<file path="src/rtl/neuron_feeder_if.sv">
// Load, control and neuron-facing signals of neuron_feeder in one bundle.
// The master side loads vectors and starts runs; the slave side is the feeder.
interface neuron_feeder_if #(
    parameter int N     = 8,
    parameter int DEPTH = 16
);
    localparam int AW = $clog2(DEPTH);
    localparam int LW = $clog2(DEPTH + 1);

    logic                 load_we;
    logic [AW-1:0]        load_addr;
    logic signed [N-1:0]  load_w;
    logic signed [N-1:0]  load_x;
    logic                 start;
    logic [LW-1:0]        len;
    logic                 hold;
    logic signed [N-1:0]  W_out;
    logic signed [N-1:0]  X_out;
    logic                 en_out;
    logic                 acc_clr_n;
    logic                 busy;
    logic                 done;

    modport master (
        output load_we, load_addr, load_w, load_x, start, len, hold,
        input  W_out, X_out, en_out, acc_clr_n, busy, done
    );

    modport slave (
        input  load_we, load_addr, load_w, load_x, start, len, hold,
        output W_out, X_out, en_out, acc_clr_n, busy, done
    );
endinterface

</file>
<file path="src/rtl/neuron_feeder.sv">
// Sequencer that clears a neuron accumulator and streams stored (W,X) pairs into it.
// Handshake: start is a one-cycle request taken only when busy=0; done pulses once per run.
module neuron_feeder #(
    parameter int N     = 8,
    parameter int DEPTH = 16
) (
    input  logic       clk,
    input  logic       rst,
    neuron_feeder_if.slave bus,
    output logic [2:0] fsm_state
);
    localparam int AW = $clog2(DEPTH);
    localparam int LW = $clog2(DEPTH + 1);

    typedef enum logic [2:0] {
        IDLE   = 3'd0,
        CLEAR  = 3'd1,
        STREAM = 3'd2,
        DRAIN  = 3'd3,
        DONE   = 3'd4
    } state_t;

    state_t              state, state_d;
    logic [AW-1:0]       idx, idx_d;
    logic [LW-1:0]       cnt, cnt_d;
    logic [LW-1:0]       len_clamped;
    logic signed [N-1:0] w_d, x_d;
    logic                en_d, clr_n_d;

    logic signed [N-1:0] mem_w [DEPTH];
    logic signed [N-1:0] mem_x [DEPTH];

    assign fsm_state   = state;
    assign len_clamped = (bus.len > LW'(DEPTH)) ? LW'(DEPTH) : bus.len;

    // Vector memories are only writable while idle so a run sees a stable snapshot.
    always_ff @(posedge clk) begin
        if (state == IDLE && bus.load_we) begin
            mem_w[bus.load_addr] <= bus.load_w;
            mem_x[bus.load_addr] <= bus.load_x;
        end
    end

    always_comb begin
        state_d = state;
        idx_d   = idx;
        cnt_d   = cnt;
        w_d     = bus.W_out;
        x_d     = bus.X_out;
        en_d    = 1'b0;
        clr_n_d = 1'b1;
        case (state)
            IDLE: begin
                if (bus.start) begin
                    idx_d = '0;
                    cnt_d = len_clamped;
                    if (len_clamped == '0) begin
                        state_d = DONE;
                    end else begin
                        state_d = CLEAR;
                        clr_n_d = 1'b0;
                    end
                end
            end
            CLEAR: state_d = STREAM;
            STREAM: begin
                if (!bus.hold) begin
                    w_d   = mem_w[idx];
                    x_d   = mem_x[idx];
                    en_d  = 1'b1;
                    idx_d = idx + AW'(1);
                    cnt_d = cnt - LW'(1);
                    if (cnt == LW'(1)) state_d = DRAIN;
                end
            end
            DRAIN:   state_d = DONE;
            DONE:    state_d = IDLE;
            default: state_d = IDLE;
        endcase
    end

    // All outputs are registered from the next-state view so they align with state.
    always_ff @(posedge clk or negedge rst) begin
        if (!rst) begin
            state         <= IDLE;
            idx           <= '0;
            cnt           <= '0;
            bus.W_out     <= '0;
            bus.X_out     <= '0;
            bus.en_out    <= 1'b0;
            bus.acc_clr_n <= 1'b1;
            bus.busy      <= 1'b0;
            bus.done      <= 1'b0;
        end else begin
            state         <= state_d;
            idx           <= idx_d;
            cnt           <= cnt_d;
            bus.W_out     <= w_d;
            bus.X_out     <= x_d;
            bus.en_out    <= en_d;
            bus.acc_clr_n <= clr_n_d;
            bus.busy      <= (state_d != IDLE);
            bus.done      <= (state_d == DONE);
        end
    end
endmodule

</file>
<file path="src/flat_wrapper.sv">
// flat-port wrapper written by rule: the top's interface ports become plain ports
module neuron_feeder_flat 
#(
    parameter int N     = 8,
    parameter int DEPTH = 16
)
  (clk, rst, fsm_state, bus_load_we, bus_load_addr, bus_load_w, bus_load_x, bus_start, bus_len, bus_hold, bus_W_out, bus_X_out, bus_en_out, bus_acc_clr_n, bus_busy, bus_done);
  neuron_feeder_if #(.N(N), .DEPTH(DEPTH)) bus_i ();
  input  logic clk;
  input  logic rst;
  output logic [2:0] fsm_state;
  input wire logic [$bits(bus_i.load_we)-1:0] bus_load_we;
  input wire logic [$bits(bus_i.load_addr)-1:0] bus_load_addr;
  input wire logic [$bits(bus_i.load_w)-1:0] bus_load_w;
  input wire logic [$bits(bus_i.load_x)-1:0] bus_load_x;
  input wire logic [$bits(bus_i.start)-1:0] bus_start;
  input wire logic [$bits(bus_i.len)-1:0] bus_len;
  input wire logic [$bits(bus_i.hold)-1:0] bus_hold;
  output wire logic [$bits(bus_i.W_out)-1:0] bus_W_out;
  output wire logic [$bits(bus_i.X_out)-1:0] bus_X_out;
  output wire logic [$bits(bus_i.en_out)-1:0] bus_en_out;
  output wire logic [$bits(bus_i.acc_clr_n)-1:0] bus_acc_clr_n;
  output wire logic [$bits(bus_i.busy)-1:0] bus_busy;
  output wire logic [$bits(bus_i.done)-1:0] bus_done;
  assign bus_i.load_we = bus_load_we;
  assign bus_i.load_addr = bus_load_addr;
  assign bus_i.load_w = bus_load_w;
  assign bus_i.load_x = bus_load_x;
  assign bus_i.start = bus_start;
  assign bus_i.len = bus_len;
  assign bus_i.hold = bus_hold;
  assign bus_W_out = bus_i.W_out;
  assign bus_X_out = bus_i.X_out;
  assign bus_en_out = bus_i.en_out;
  assign bus_acc_clr_n = bus_i.acc_clr_n;
  assign bus_busy = bus_i.busy;
  assign bus_done = bus_i.done;
  neuron_feeder #(.N(N), .DEPTH(DEPTH)) u_core (.clk(clk), .rst(rst), .bus(bus_i), .fsm_state(fsm_state));
endmodule
</file>
<file path="config.mk">
export PLATFORM = asap7
export DESIGN_NAME = neuron_feeder_flat
export DESIGN_NICKNAME = d
export VERILOG_FILES = /design/src/rtl/neuron_feeder_if.sv /design/src/rtl/neuron_feeder.sv /design/src/flat_wrapper.sv
export SDC_FILE = /design/constraint.sdc
export NUM_CORES = 1
export LEC_CHECK = 0
export ABC_CLOCK_PERIOD_IN_PS = 340
export BUFFER_PORTS_ARGS = -buffer_cell BUFx2_ASAP7_75t_R
export CAP_MARGIN = 30
export CORE_MARGIN = 1
export CORE_UTILIZATION = 50
export CORNER = TC
export DETAILED_ROUTE_END_ITERATION = 8
export HOLD_SLACK_MARGIN = 15.0
export PLACE_DENSITY = 0.69
export SYNTH_ARGS = -nofsm -noshare
export SYNTH_HDL_FRONTEND = slang
export SYNTH_SLANG_ARGS = --single-unit
export TNS_END_PERCENT = 1
</file>
<file path="constraint.sdc">
# times in ps, capacitances in fF
create_clock -name clk -period 340 [get_ports clk]
set_input_delay 0 -clock clk [delete_from_list [all_inputs] [get_ports clk]]
set_output_delay 0 -clock clk [all_outputs]
set_load 0.5 [all_outputs]
</file>
### Word-level counts from Yosys, hierarchy flattened

Memories as Yosys holds them, arrays and structs flattened. A register that Yosys moved wholly into a read port is not among the register bits.
Cells that the tools add are included.

* register bits after elaboration: 16
* bits in writable memories: 256
* output and inout bits: 23
* memories kept: 2

* add/subtract/negate cells: 2
* magnitude comparators: 1
* equality and inequality tests: 7
* multiplexer cells: 19
* bitwise gates (word level): 1
* reduce and logical (&&, ||, !) cells: 9

Memory list
* u_core.mem_w: words 16, width 8, rd ports 1, clocked after Yosys merged registers in 1, wr ports 1, line neuron_feeder.sv:30 `logic signed [N-1:0] mem_w [DEPTH];`
* u_core.mem_x: words 16, width 8, rd ports 1, clocked after Yosys merged registers in 1, wr ports 1, line neuron_feeder.sv:31 `logic signed [N-1:0] mem_x [DEPTH];`

Operators by type and width (count)
* two-way mux 5 bit: 3
* two-way mux 3 bit: 4
* one-hot mux 3 bit (4 select lines): 1
* one-hot mux 5 bit (2 select lines): 1
* two-way mux 4 bit: 2
* one-hot mux 4 bit (2 select lines): 1
* two-way mux 1 bit: 7
* equality test 3 x 2 -> 1 bit, second input constant: 2
* equality test 5 x 1 -> 1 bit, second input constant: 1
* > comparator 5 bit, second input constant: 1
* zero test 5 bit: 1
* subtractor 5 x 1 -> 5 bit, second input constant: 1
* adder 4 x 1 -> 4 bit, second input constant: 1
* inequality test 2 bit, second input constant: 2
* equality test 3 x 1 -> 1 bit, second input constant: 1
* equality test 3 bit, second input constant: 1
* zero test 3 bit: 1
* AND reduction 3 bit: 1
* nonzero test 3 bit: 1
* zero test 1 bit: 2
* AND reduction 2 bit: 1
* nonzero test 2 bit: 1
* logical AND 1 bit: 1
* NOT 1 bit: 1

### Logic depth before layout (Yosys ltp)

Gate-level depths: netlist of the first run.

* depth after elaboration: 7
* depth in mapped cells: 8

### Least setup slack after synthesis of the first run

OpenSTA, ideal clock, no wires.

* path kind: register to register
* start point: reg u_core.idx[0]
* end point: reg, netlist name u_core.bus.X_out[0]
* setup time: 26.9 ps
* arrival time: 261.2 ps
* data required time: 313.1 ps
* slack: 51.8 ps
* cell stages (with the launch flop): 8
* buffers on the path: 2
* clock period less this slack: 288.2 ps
* path through: DFFASRHQNx1 BUFx2 BUFx2 AND2x2 AO21x1 AO221x1 OA33x2 OAI21x1

RTL lines
* start: declaration: line neuron_feeder.sv:24 `logic [AW-1:0] idx, idx_d;`
* start signal: assignment: line neuron_feeder.sv:96 `idx <= idx_d;`

### Worst setup path in the final report of the first run

* start point: reg u_core.state[1], in the netlist u_core.fsm_state[1]
* end point: reg u_core.cnt[0]

* cells in the longest elaborated chain, start to end: 3

Ends and longest elaborated chain
* start: declaration: line neuron_feeder.sv:23 `state_t state, state_d;`
* start signal: assignment: line neuron_feeder.sv:95 `state <= state_d;`
* equality test 3 x 2 -> 1 bit or zero test 3 bit (tied branches): line neuron_feeder.sv:52 `case (state)`
* inequality test 2 bit (no source line) or nonzero test 2 bit (tied branches)
* AND reduction 3 bit (no source line)
* end signal: assignment: line neuron_feeder.sv:97 `cnt <= cnt_d;`
* end: declaration: line neuron_feeder.sv:25 `logic [LW-1:0] cnt, cnt_d;`

Parallel ways exist; a longest one is shown, timed or not.
A chain may end at the register's enable or synchronous reset.

==> impl_results.md, run 1 <==
- Status: finished clean
- Core area: 372 um2
- FF-to-FF path depth: 7
- Antenna fix cells: 0
- DRT Pass-1 Iters: 6
- Ratio of cells with drive above 1 in the final layout: 39.6%
- Most common cell after layout, fill and taps aside: DFFHQNx1
- # Max-Cap Violations: 0
- Sequential power share: 45.1%
- Root Buffer: BUFx4
- Num rows: 71
- Die Wd: 21.4 um
- Hold endpoint: u_core.mem_x[12][5]$_DFFE_PP_
- H-tree levels: 2
- Post-route DRC: 0
- Unique masters post-synth: 36
- Antenna-violating nets left: 0
- Reg clk slew, reported paths: 15 ps
- PwrDens: 24,400 mW/mm2
- Commonest cells after routing, fill and taps aside: DFFHQNx1 (256), AO21x1 (248), BUFx2 (213), NAND2x1 (151), OA21x2 (150)
- Clk buf depth: 3
- Final TNS setup: 0 ps
- Synthesized flop and latch total: 287
- Critical R2R Launch: u_core.fsm_state[1]$_DFF_PN0_
- Worst hold path type: input port to register
- Crit path kind: register to register
- Worst-skew pair later-pin latency: 96 ps
- Final Wtd Congestion: 0.548
- Hold depth: 6
- Final core occ: 57.2%
- Drt total wl: 4280 um
- Worst reg2reg path endpoint: u_core.cnt[0]$_DFFE_PN0P_
- Die span in y: 21.4 um
- Post-Place Cells: 1,536
- Cts bufs inserted: 36
- Slew @ Worst Pin: 149 ps
- Largest net degree at the start of global routing: 52
- Wire per inst: 2.45 um
- Final #Nets: 1,609
- Final setup fails: 0
- Worst Path Required: 420 ps
- Internal: 3680 uW
- Fmax: 3040 MHz
- Via Count: 13,300
- Sequential share of the synthesized area: 45.8%
- Die footprint: 459 um2
- Clock Skew: 6.42 ps
- Hold Path Origin: bus_load_x[5]
- Initial Util: 50.8%
- Final max-slew violation count: 0
- Startpoint Class: register
- Peak supply drop: 0.00578 V
- Reg2reg setup slack: 11 ps
- Yosys warnings: 1
- CP endpoint kind: register
- Via density: 7.63
- Number of port buffers: 52
- Syn-to-layout area delta: 12.5%
- Final HPWL DP: 2430 um
- Overall Power: 5170 uW
- Top Ports: 53
- Period minus WS final: 329 ps
- Cells after Synth: 1,390
- RSZ-0062 raised after global routing: false
- Syn avg cell area: 0.136 um2
- CP max FO: 34
- Cell Count, Final, Fillers Out: 1,745
- Gr ovfl total: 0
- Vias in the first global route: 11,800
- Design area: 212 um2
- Clock sink count: 287
- Sw Share: 28.9%
- Leakage power: 0.181 uW
- Total track usage: 11.1%
- Final period util: 96.6%
- Final Hold Vio Count: 0
- CTS tree: done
- First-pass GRT wire length: 6460 um
- Fillcell total: 1,881
- Drt initial violations: 342
- Clock power frac: 15.2%
- Placed instance area: 193 um2
- Max transition margin: 53.3%
- P_sw: 1500 uW
- Post-CTS Setup Bufs: 0
- CP arrival: 409 ps
- Combinational power share: 39.7%
- Cell Area, Synth: 189 um2
## Yosys cell counts
| cell | n | share of area [%] |
|---|---|---|
| AND5x1 | 2 | 0.12 |
| XOR2x2 | 1 | 0.085 |
| BUFx4f | 4 | 0.25 |
| AND3x1 | 3 | 0.14 |
| TIEHIx1 | 1 | 0.023 |
| OR3x1 | 3 | 0.14 |
| OR2x2 | 17 | 0.79 |
| BUFx2 | 81 | 3.1 |
| AND2x4 | 2 | 0.15 |
| OAI22x1 | 1 | 0.077 |
| NOR3x1 | 2 | 0.17 |
| AO221x1 | 34 | 2.6 |
| OR5x1 | 1 | 0.062 |
| AND2x2 | 129 | 6.0 |
| DFFHQNx1 | 256 | 40 |
| OR3x2 | 4 | 0.22 |
| INVx1 | 36 | 0.83 |
| AO21x1 | 248 | 11 |
| BUFx3 | 26 | 1.2 |
| AO22x1 | 23 | 1.6 |
| OA33x2 | 16 | 1.2 |
| AOI22x1 | 1 | 0.077 |
| OR4x1 | 2 | 0.11 |
| AOI21x1 | 3 | 0.19 |
| OA21x2 | 150 | 8.1 |
| AND4x1 | 2 | 0.11 |
| AND3x4 | 3 | 0.32 |
| DFFASRHQNx1 | 31 | 6.2 |
| AO32x1 | 3 | 0.19 |
| OA211x2 | 9 | 0.56 |
| NOR2x1 | 117 | 5.4 |
| INVx2 | 1 | 0.031 |
| OAI21x1 | 17 | 1.1 |
| NAND2x1 | 151 | 7.0 |
| NAND3x1 | 2 | 0.17 |
| BUFx6f | 8 | 0.62 |
## metal layers
metal / part of all wire [%] / routed length (um) / GRT usage (%)
M3: 47 / 2010 / 22.1
M6: 0 / 0 / 0
M2: 40 / 1720 / 27.7
M5: 1.7 / 74 / 1.75
M4: 11 / 475 / 2.74
M7: 0 / 0 / 0
## power groups by stage
stage | clock network, uW | registers [uW] | logic [uW]
finish | 788 | 2330 | 2050
global route | 827 | 2370 | 2150
CTS | 792 | 2330 | 2040
detailed placement | 0 | 2370 | 1960
global placement | 0 | 2370 | 1950
floorplan | 0 | 2320 | 1770
## final cells by class
class                      count  area, um2  share of cell area [%]
multi-input combinational    946       91.0                    42.8
sequential                   287       86.4                    40.7
timing repair buffer         240       19.5                    9.19
clock buffer                  60       8.22                    3.87
tap                          142       4.14                    1.95
inverter                      37       1.66                   0.783
tie                           31       1.36                   0.638
clock inverter                 2      0.146                  0.0686
## critical path, cell delays in order (launching register included)
cell         delay (ps)
DFFASRHQNx1          77
OR2x2                37
OR2x2                25
BUFx6f               30
INVx1                59
AO221x1              43
BUFx2                18
BUFx2                16
## state kept, by name, indices dropped and copies added (netlist names)
| signal | count |
|---|---|
| u_core.bus.busy | 1 |
| u_core.cnt | 5 |
| u_core.bus.W_out | 8 |
| u_core.bus.en_out | 1 |
| u_core.fsm_state | 2 |
| u_core.bus.done | 1 |
| u_core.bus.acc_clr_n | 1 |
| u_core.idx | 4 |
| u_core.mem_x | 128 |
| u_core.mem_w | 128 |
| u_core.bus.X_out | 8 |
## repair_timing
item / in CTS / in global routing
hold buffers: 147 / 0
resized for setup: 0 / 1
endpoints found under the hold margin: 307 / 0
endpoints found under the setup margin: 0 / 15
## stage by stage
stage	setup WS [ps]	hold WS (ps)
final	11.5	19.2
after floorplan	51.8	-26.7
after detailed placement	26.1	29.4
after CTS	0.452	15.0
after global routing	2.71	15.2
after global placement	27.5	29.4
## kinds of logic after synthesis
kind of cell | Yosys count | share of synthesized area [%]
AOI/OAI and AO/OA | 505 | 27.2
xor gates and xnor gates | 1 | 0.0849
buffers and inverters | 156 | 6.06
DFF | 287 | 45.8
other | 1 | 0.0232
and+or+nand+nor | 440 | 20.9
## worst max-delay path by stage
| stage | start | end | slack, ps |
|---|---|---|---|
| floorplan | u_core.idx[0]$_DFFE_PN0P_ | u_core.bus.X_out[0]$_DFFE_PN0P_ | 52 |
| global placement | u_core.fsm_state[0]$_DFF_PN0_ | u_core.bus.W_out[0]$_DFFE_PN0P_ | 27 |
| detailed placement | u_core.fsm_state[0]$_DFF_PN0_ | u_core.bus.W_out[5]$_DFFE_PN0P_ | 26 |
| CTS | u_core.bus.done$_DFF_PN0_ | u_core.mem_w[9][1]$_DFFE_PP_ | 0.5 |
| global route | u_core.fsm_state[1]$_DFF_PN0_ | u_core.cnt[0]$_DFFE_PN0P_ | 3 |
| finish | u_core.fsm_state[1]$_DFF_PN0_ | u_core.cnt[0]$_DFFE_PN0P_ | 11 |
(Power assumes the default switching activity.)
==> run 2, diff against run 1 <==
--- a/config.mk
+++ b/config.mk
@@ -13,6 +13,7 @@
 export CORNER = TC
 export DETAILED_ROUTE_END_ITERATION = 8
 export HOLD_SLACK_MARGIN = 15.0
+export MAX_ROUTING_LAYER = M5
 export PLACE_DENSITY = 0.69
 export SYNTH_ARGS = -nofsm -noshare
 export SYNTH_HDL_FRONTEND = slang
==> run 2 against run 1 <==
  * Final cell count increased by 0.63%
  * Maximum frequency decreased by 1.0%
  * Setup slack got worse by 3.3 ps
  * Routed wire length grew 1.3%
  * Die area unchanged
  * Register-to-register slack got worse by 3 ps
  * Core utilization rose by 0.48 points
==> impl_results.md, run 2 (synthesis results as in run 1) <==
- Clock sink count: 287
- CTS tree: done
- Antenna-violating nets left: 0
- CP endpoint kind: register
- Period minus WS final: 332 ps
- Syn-to-layout area delta: 13.4%
- Worst Path Buf+Inv: 3
- Die span in y: 21.4 um
- M4 Use GR: 2.53%
- Largest net degree at the start of global routing: 81
- Clock Skew: 8.95 ps
- Post-route DRC: 0
- Drt initial violations: 347
- # Max-Cap Violations: 0
- Vias in the first global route: 11,500
- Final setup fails: 0
- Drt total wl: 4340 um
- Max transition margin: 55.8%
- Crit path max-delay family: buffers and inverters
- Ratio of cells with drive above 1 in the final layout: 40.0%
- Startpoint Class: register
- FF-to-FF path depth: 7
- Final HPWL DP: 2400 um
- Final core occ: 57.6%
- DRT Pass-1 Iters: 4
- Worst-skew pair later-pin latency: 100 ps
- Worst Path Required: 422 ps
- Initial Util: 50.8%
- Final #Nets: 1,618
- CP startpoint: u_core.bus.done$_DFF_PN0_
- Most common cell after layout, fill and taps aside: DFFHQNx1
- Cts bufs inserted: 36
- Critical R2R Launch: u_core.bus.done$_DFF_PN0_
- PwrDens: 24,600 mW/mm2
- Number of port buffers: 52
- Reg2reg setup slack: 8 ps
- Num rows: 71
- Worst hold path type: input port to register
- Largest regs: u_core.mem_w (128), u_core.mem_x (128)
- Final TNS setup: 0 ps
- M3 Track Usage GR: 22.7%
- RSZ-0062 raised after global routing: false
- Antenna fix cells: 0
- CP Cell Sequence: NAND3x1 > OR4x1 > BUFx2 > NOR3x1 > BUFx6f > BUFx2 > AO21x1
- Clk buf depth: 3
- Total track usage: 15.0%
- Wire per inst: 2.47 um
- CP arrival: 414 ps
- Reg clk slew, reported paths: 15 ps
- First-pass GRT wire length: 6590 um
- Die footprint: 459 um2
- Slowest-stage cell, CP: DFFASRHQNx1
- Crit. path cell count: 7
- Top Ports: 53
- Most congested layer reported by global routing: M2
- Post-CTS Setup Bufs: 0
- Crit path kind: register to register
- Capture point of the critical path: u_core.mem_x[1][1]$_DFFE_PP_
- H-tree levels: 2
- Final Wtd Congestion: 0.598
- Worst reg2reg path endpoint: u_core.mem_x[1][1]$_DFFE_PP_
- Root Buffer: BUFx4
- Die Wd: 21.4 um
- Top cell by count, worst path: BUFx2
- Gr ovfl total: 0
- Final max-slew violation count: 0
- Core area: 372 um2
- Slowest stage delay, CP: 79 ps
- Via Count: 13,200
- Leakage power: 0.184 uW
- Final period util: 97.6%
- Status: finished clean
- Slew @ Worst Pin: 142 ps
- Commonest cells after routing, fill and taps aside: DFFHQNx1 (256), AO21x1 (248), BUFx2 (217), NAND2x1 (151), OA21x2 (150)
- Peak supply drop: 0.00552 V
- CP max FO: 14
- GR Util M2: 28.6%
- Via density: 7.53
- Fmax: 3010 MHz
- Final Hold Vio Count: 0
-- run 2: worst min-delay path by stage --
stage	start	end	depth (start not counted)
after floorplan	rst	u_core.bus.acc_clr_n$_DFF_PN1_	0
after global placement	rst	u_core.bus.X_out[4]$_DFFE_PN0P_	1
after detailed placement	rst	u_core.bus.X_out[4]$_DFFE_PN0P_	1
after CTS	bus_load_w[3]	u_core.mem_w[11][3]$_DFFE_PP_	6
after global routing	bus_load_w[3]	u_core.mem_w[1][3]$_DFFE_PP_	6
final	bus_load_w[6]	u_core.mem_w[1][6]$_DFFE_PP_	6
-- run 2: stage by stage --
stage	total power, uW	hold slack [ps]	cell area, um2	setup WS, ps	std cells
final	5270	20.7	214	8.17	1756
after global routing	5440	15.1	214	2.46	1756
after CTS	5260	15.5	214	3.23	1757
after detailed placement	4330	29.0	193	31.1	1536
after global placement	4310	29.0	193	33.9	1536
after floorplan	4090	-26.7	190	51.8	1420
-- run 2: what timing repair did --
| action | in CTS | in global routing |
|---|---|---|
| endpoints found under the hold margin | 306 | 0 |
| hold buffers | 157 | 0 |
| resized for setup | 0 | 0 |
| endpoints found under the setup margin | 0 | 16 |
-- run 2: layer usage --
| metal | vias to the layer above | routed length [um] |
|---|---|---|
| M6 | 0 | 0 |
| M5 | 0 | 92 |
| M7 | - | 0 |
| M4 | 85 | 449 |
| M1 | 5097 | - |
| M3 | 790 | 2040 |
| M2 | 7246 | 1760 |
-- run 2: cell type report --
| type | count | area, um2 |
|---|---|---|
| Clock buffer | 63 | 9.39 |
| Clock inverter | 1 | 0.117 |
| Fill cell | 1863 | 157 |
| Inverter | 37 | 1.66 |
| Multi-Input combinational cell | 946 | 91.0 |
| Sequential cell | 287 | 86.4 |
| Tap cell | 142 | 4.14 |
| Tie cell | 31 | 1.36 |
| Timing Repair Buffer | 249 | 20.1 |
-- run 2: worst register-to-register path, stage by stage, from the launching register on --
cell and delay (ps):
DFFASRHQNx1 79, NAND3x1 20, OR4x1 42, BUFx2 28, NOR3x1 21, BUFx6f 33
BUFx2 63, AO21x1 33
-- run 2: report_power, final --
part           total [uW]  switching (uW)  internal (uW)  leakage, uW
registers            2330             367           1960       0.0630
clock network         876             365            510       0.0125
logic                2060             784           1280        0.108
total                5270            1520           3750        0.184
==> run 3, diff against run 2 <==
--- a/config.mk
+++ b/config.mk
@@ -15,6 +15,7 @@
 export HOLD_SLACK_MARGIN = 15.0
 export MAX_ROUTING_LAYER = M5
 export PLACE_DENSITY = 0.69
+export REMOVE_ABC_BUFFERS = 1
 export SYNTH_ARGS = -nofsm -noshare
 export SYNTH_HDL_FRONTEND = slang
 export SYNTH_SLANG_ARGS = --single-unit
==> run 3 against run 2 <==
  * Core utilization down 0.91 points
  * Routed wire length down 6.1%
  * Count of clock-buffer cells in the layout down 3
  * Maximum frequency up 3.8%
  * Sequential power about the same
  * Clock power down 9.2%
  * Final cell count down 1.5%
==> impl_results.md, run 3 (synthesis results as in run 1) <==
- Root Buffer: BUFx4
- Slew @ Worst Pin: 178 ps
- Slowest stage delay, CP: 79 ps
- Worst Path Required: 428 ps
- Leakage power: 0.178 uW
- Largest regs: u_core.mem_w (128), u_core.mem_x (128)
- Post-Place Cells: 1,529
- Cell Count, Final, Fillers Out: 1,729
- Clock Skew: 6.01 ps
- Antenna-violating nets left: 0
- Sw Share: 28.9%
- PwrDens: 24,500 mW/mm2
- Crit path kind: register to register
- Die footprint: 459 um2
- Initial Util: 50.8%
- Post_cts resized: 0
- Reg clk slew, reported paths: 15 ps
- Cts bufs inserted: 34
- CTS tree: done
- M4 WL: 389 um
- Slowest-stage cell, CP: DFFASRHQNx1
- Die span in y: 21.4 um
- Top Ports: 53
- Final HPWL DP: 2190 um
- CP Cell Sequence: AND4x1 > AND3x1 > AND3x4 > NOR2x1 > AO21x1 > BUFx2
- CP arrival: 407 ps
- Gr ovfl total: 0
- Wire per inst: 2.35 um
- Ratio of cells with drive above 1 in the final layout: 39.0%
- Antenna fix cells: 0
- RSZ-0062 raised after global routing: false
- Crit. path cell count: 6
- Worst Path Buf+Inv: 1
- Syn-to-layout area delta: 11.6%
- Combinational power share: 39.4%
- Final period util: 94.1%
- Crit path max-delay family: simple AND/OR/NAND/NOR gates
- Startpoint Class: register
- Reg2reg setup slack: 20 ps
- Worst reg2reg path endpoint: u_core.mem_w[11][0]$_DFFE_PP_
- Via Count: 13,100
- Internal: 3670 uW
- Clock sink count: 287
- M3 WL post-DR: 1850 um
- CP startpoint: u_core.bus.done$_DFF_PN0_
- Final Hold Vio Count: 0
- Peak supply drop: 0.00515 V
- Most common cell after layout, fill and taps aside: DFFHQNx1
- Die Wd: 21.4 um
- Capture point of the critical path: u_core.mem_w[11][0]$_DFFE_PP_
- Final setup fails: 0
- CP endpoint kind: register
- Clock power frac: 15.4%
- Vias in the first global route: 11,700
- Drt initial violations: 305
- First-pass GRT wire length: 6290 um
- Core area: 372 um2
- P_sw: 1490 uW
- Num rows: 71
- Final core occ: 56.7%
- Critical R2R Launch: u_core.bus.done$_DFF_PN0_
- Post-CTS Setup Bufs: 0
- Final max-slew violation count: 0
- Post-CTS Hold Fix Bufs: 137
- FF-to-FF path depth: 6
- Worst hold path type: input port to asynchronous set/reset pin
- Number of port buffers: 52
- Fmax: 3130 MHz
- CP max FO: 32
- Clk buf depth: 3
- Final #Nets: 1,592
- Worst-skew pair later-pin latency: 94 ps
- Via density: 7.55
- Drt total wl: 4070 um
- Final Wtd Congestion: 0.582
- Commonest cells after routing, fill and taps aside: DFFHQNx1 (256), AO21x1 (248), BUFx2 (203), NAND2x1 (151), OA21x2 (150)
- Status: finished clean
- Total track usage: 13.9%
- Period minus WS final: 320 ps
- Max transition margin: 44.4%
- Largest net degree at the start of global routing: 70
- DRT Pass-1 Iters: 4
- # Max-Cap Violations: 0
- WL M2: 1750 um
- H-tree levels: 2
- Sequential power share: 45.2%
- Final TNS setup: 0 ps
- Post-route DRC: 0
-- run 3: worst min-delay path by stage --
stage	from	end	cells past startpoint
floorplan	rst	u_core.bus.acc_clr_n$_DFF_PN1_	0
global placement	bus_len[2]	u_core.cnt[2]$_DFFE_PN0P_	3
detailed placement	bus_len[2]	u_core.cnt[2]$_DFFE_PN0P_	3
CTS	bus_load_x[6]	u_core.mem_x[2][6]$_DFFE_PP_	6
global route	bus_load_x[4]	u_core.mem_x[2][4]$_DFFE_PP_	6
finish	rst	u_core.bus.W_out[3]$_DFFE_PN0P_	6
-- run 3: worst register-to-register path, stage delays in order, from the launching register on --
cell and delay, ps:
DFFASRHQNx1 79, AND4x1 43, AND3x1 45, AND3x4 67, NOR2x1 37, AO21x1 25
BUFx2 19
-- run 3: layer usage --
metal	up-vias	track usage (%)	share of wire [%]
M1	5044	-	-
M2	7196	27.9	43
M3	737	20.8	46
M4	74	1.72	9.6
M5	0	1.71	1.9
M6	0	-	0
M7	-	-	0
-- run 3: power by group through the flow --
stage	clock [uW]	sequential (uW)	combinational (uW)
after global placement	0	2370	1930
after global routing	834	2370	2140
after CTS	799	2330	2030
final	795	2330	2040
after floorplan	0	2360	1670
after detailed placement	0	2360	1950
-- run 3: cell type report --
type / instances / area [um2]
clock buffer: 60 / 8.33
inverter: 37 / 1.66
multi-input combinational: 946 / 91.0
fill: 1932 / 161
timing repair buffer: 225 / 17.9
tap: 142 / 4.14
tie: 31 / 1.36
clock inverter: 1 / 0.0729
sequential: 287 / 86.4
-- run 3: metrics by stage --
| step | total power [uW] | hold WS (ps) | setup WS (ps) | cell area, um2 |
|---|---|---|---|---|
| finish | 5170 | 19.3 | 20.2 | 211 |
| global route | 5330 | 15.1 | 10.8 | 211 |
| CTS | 5160 | 16.7 | 25.0 | 211 |
| detailed placement | 4310 | 29.6 | 22.5 | 192 |
| global placement | 4300 | 29.9 | 27.9 | 192 |
| floorplan | 4030 | -26.7 | -681 | 180 |
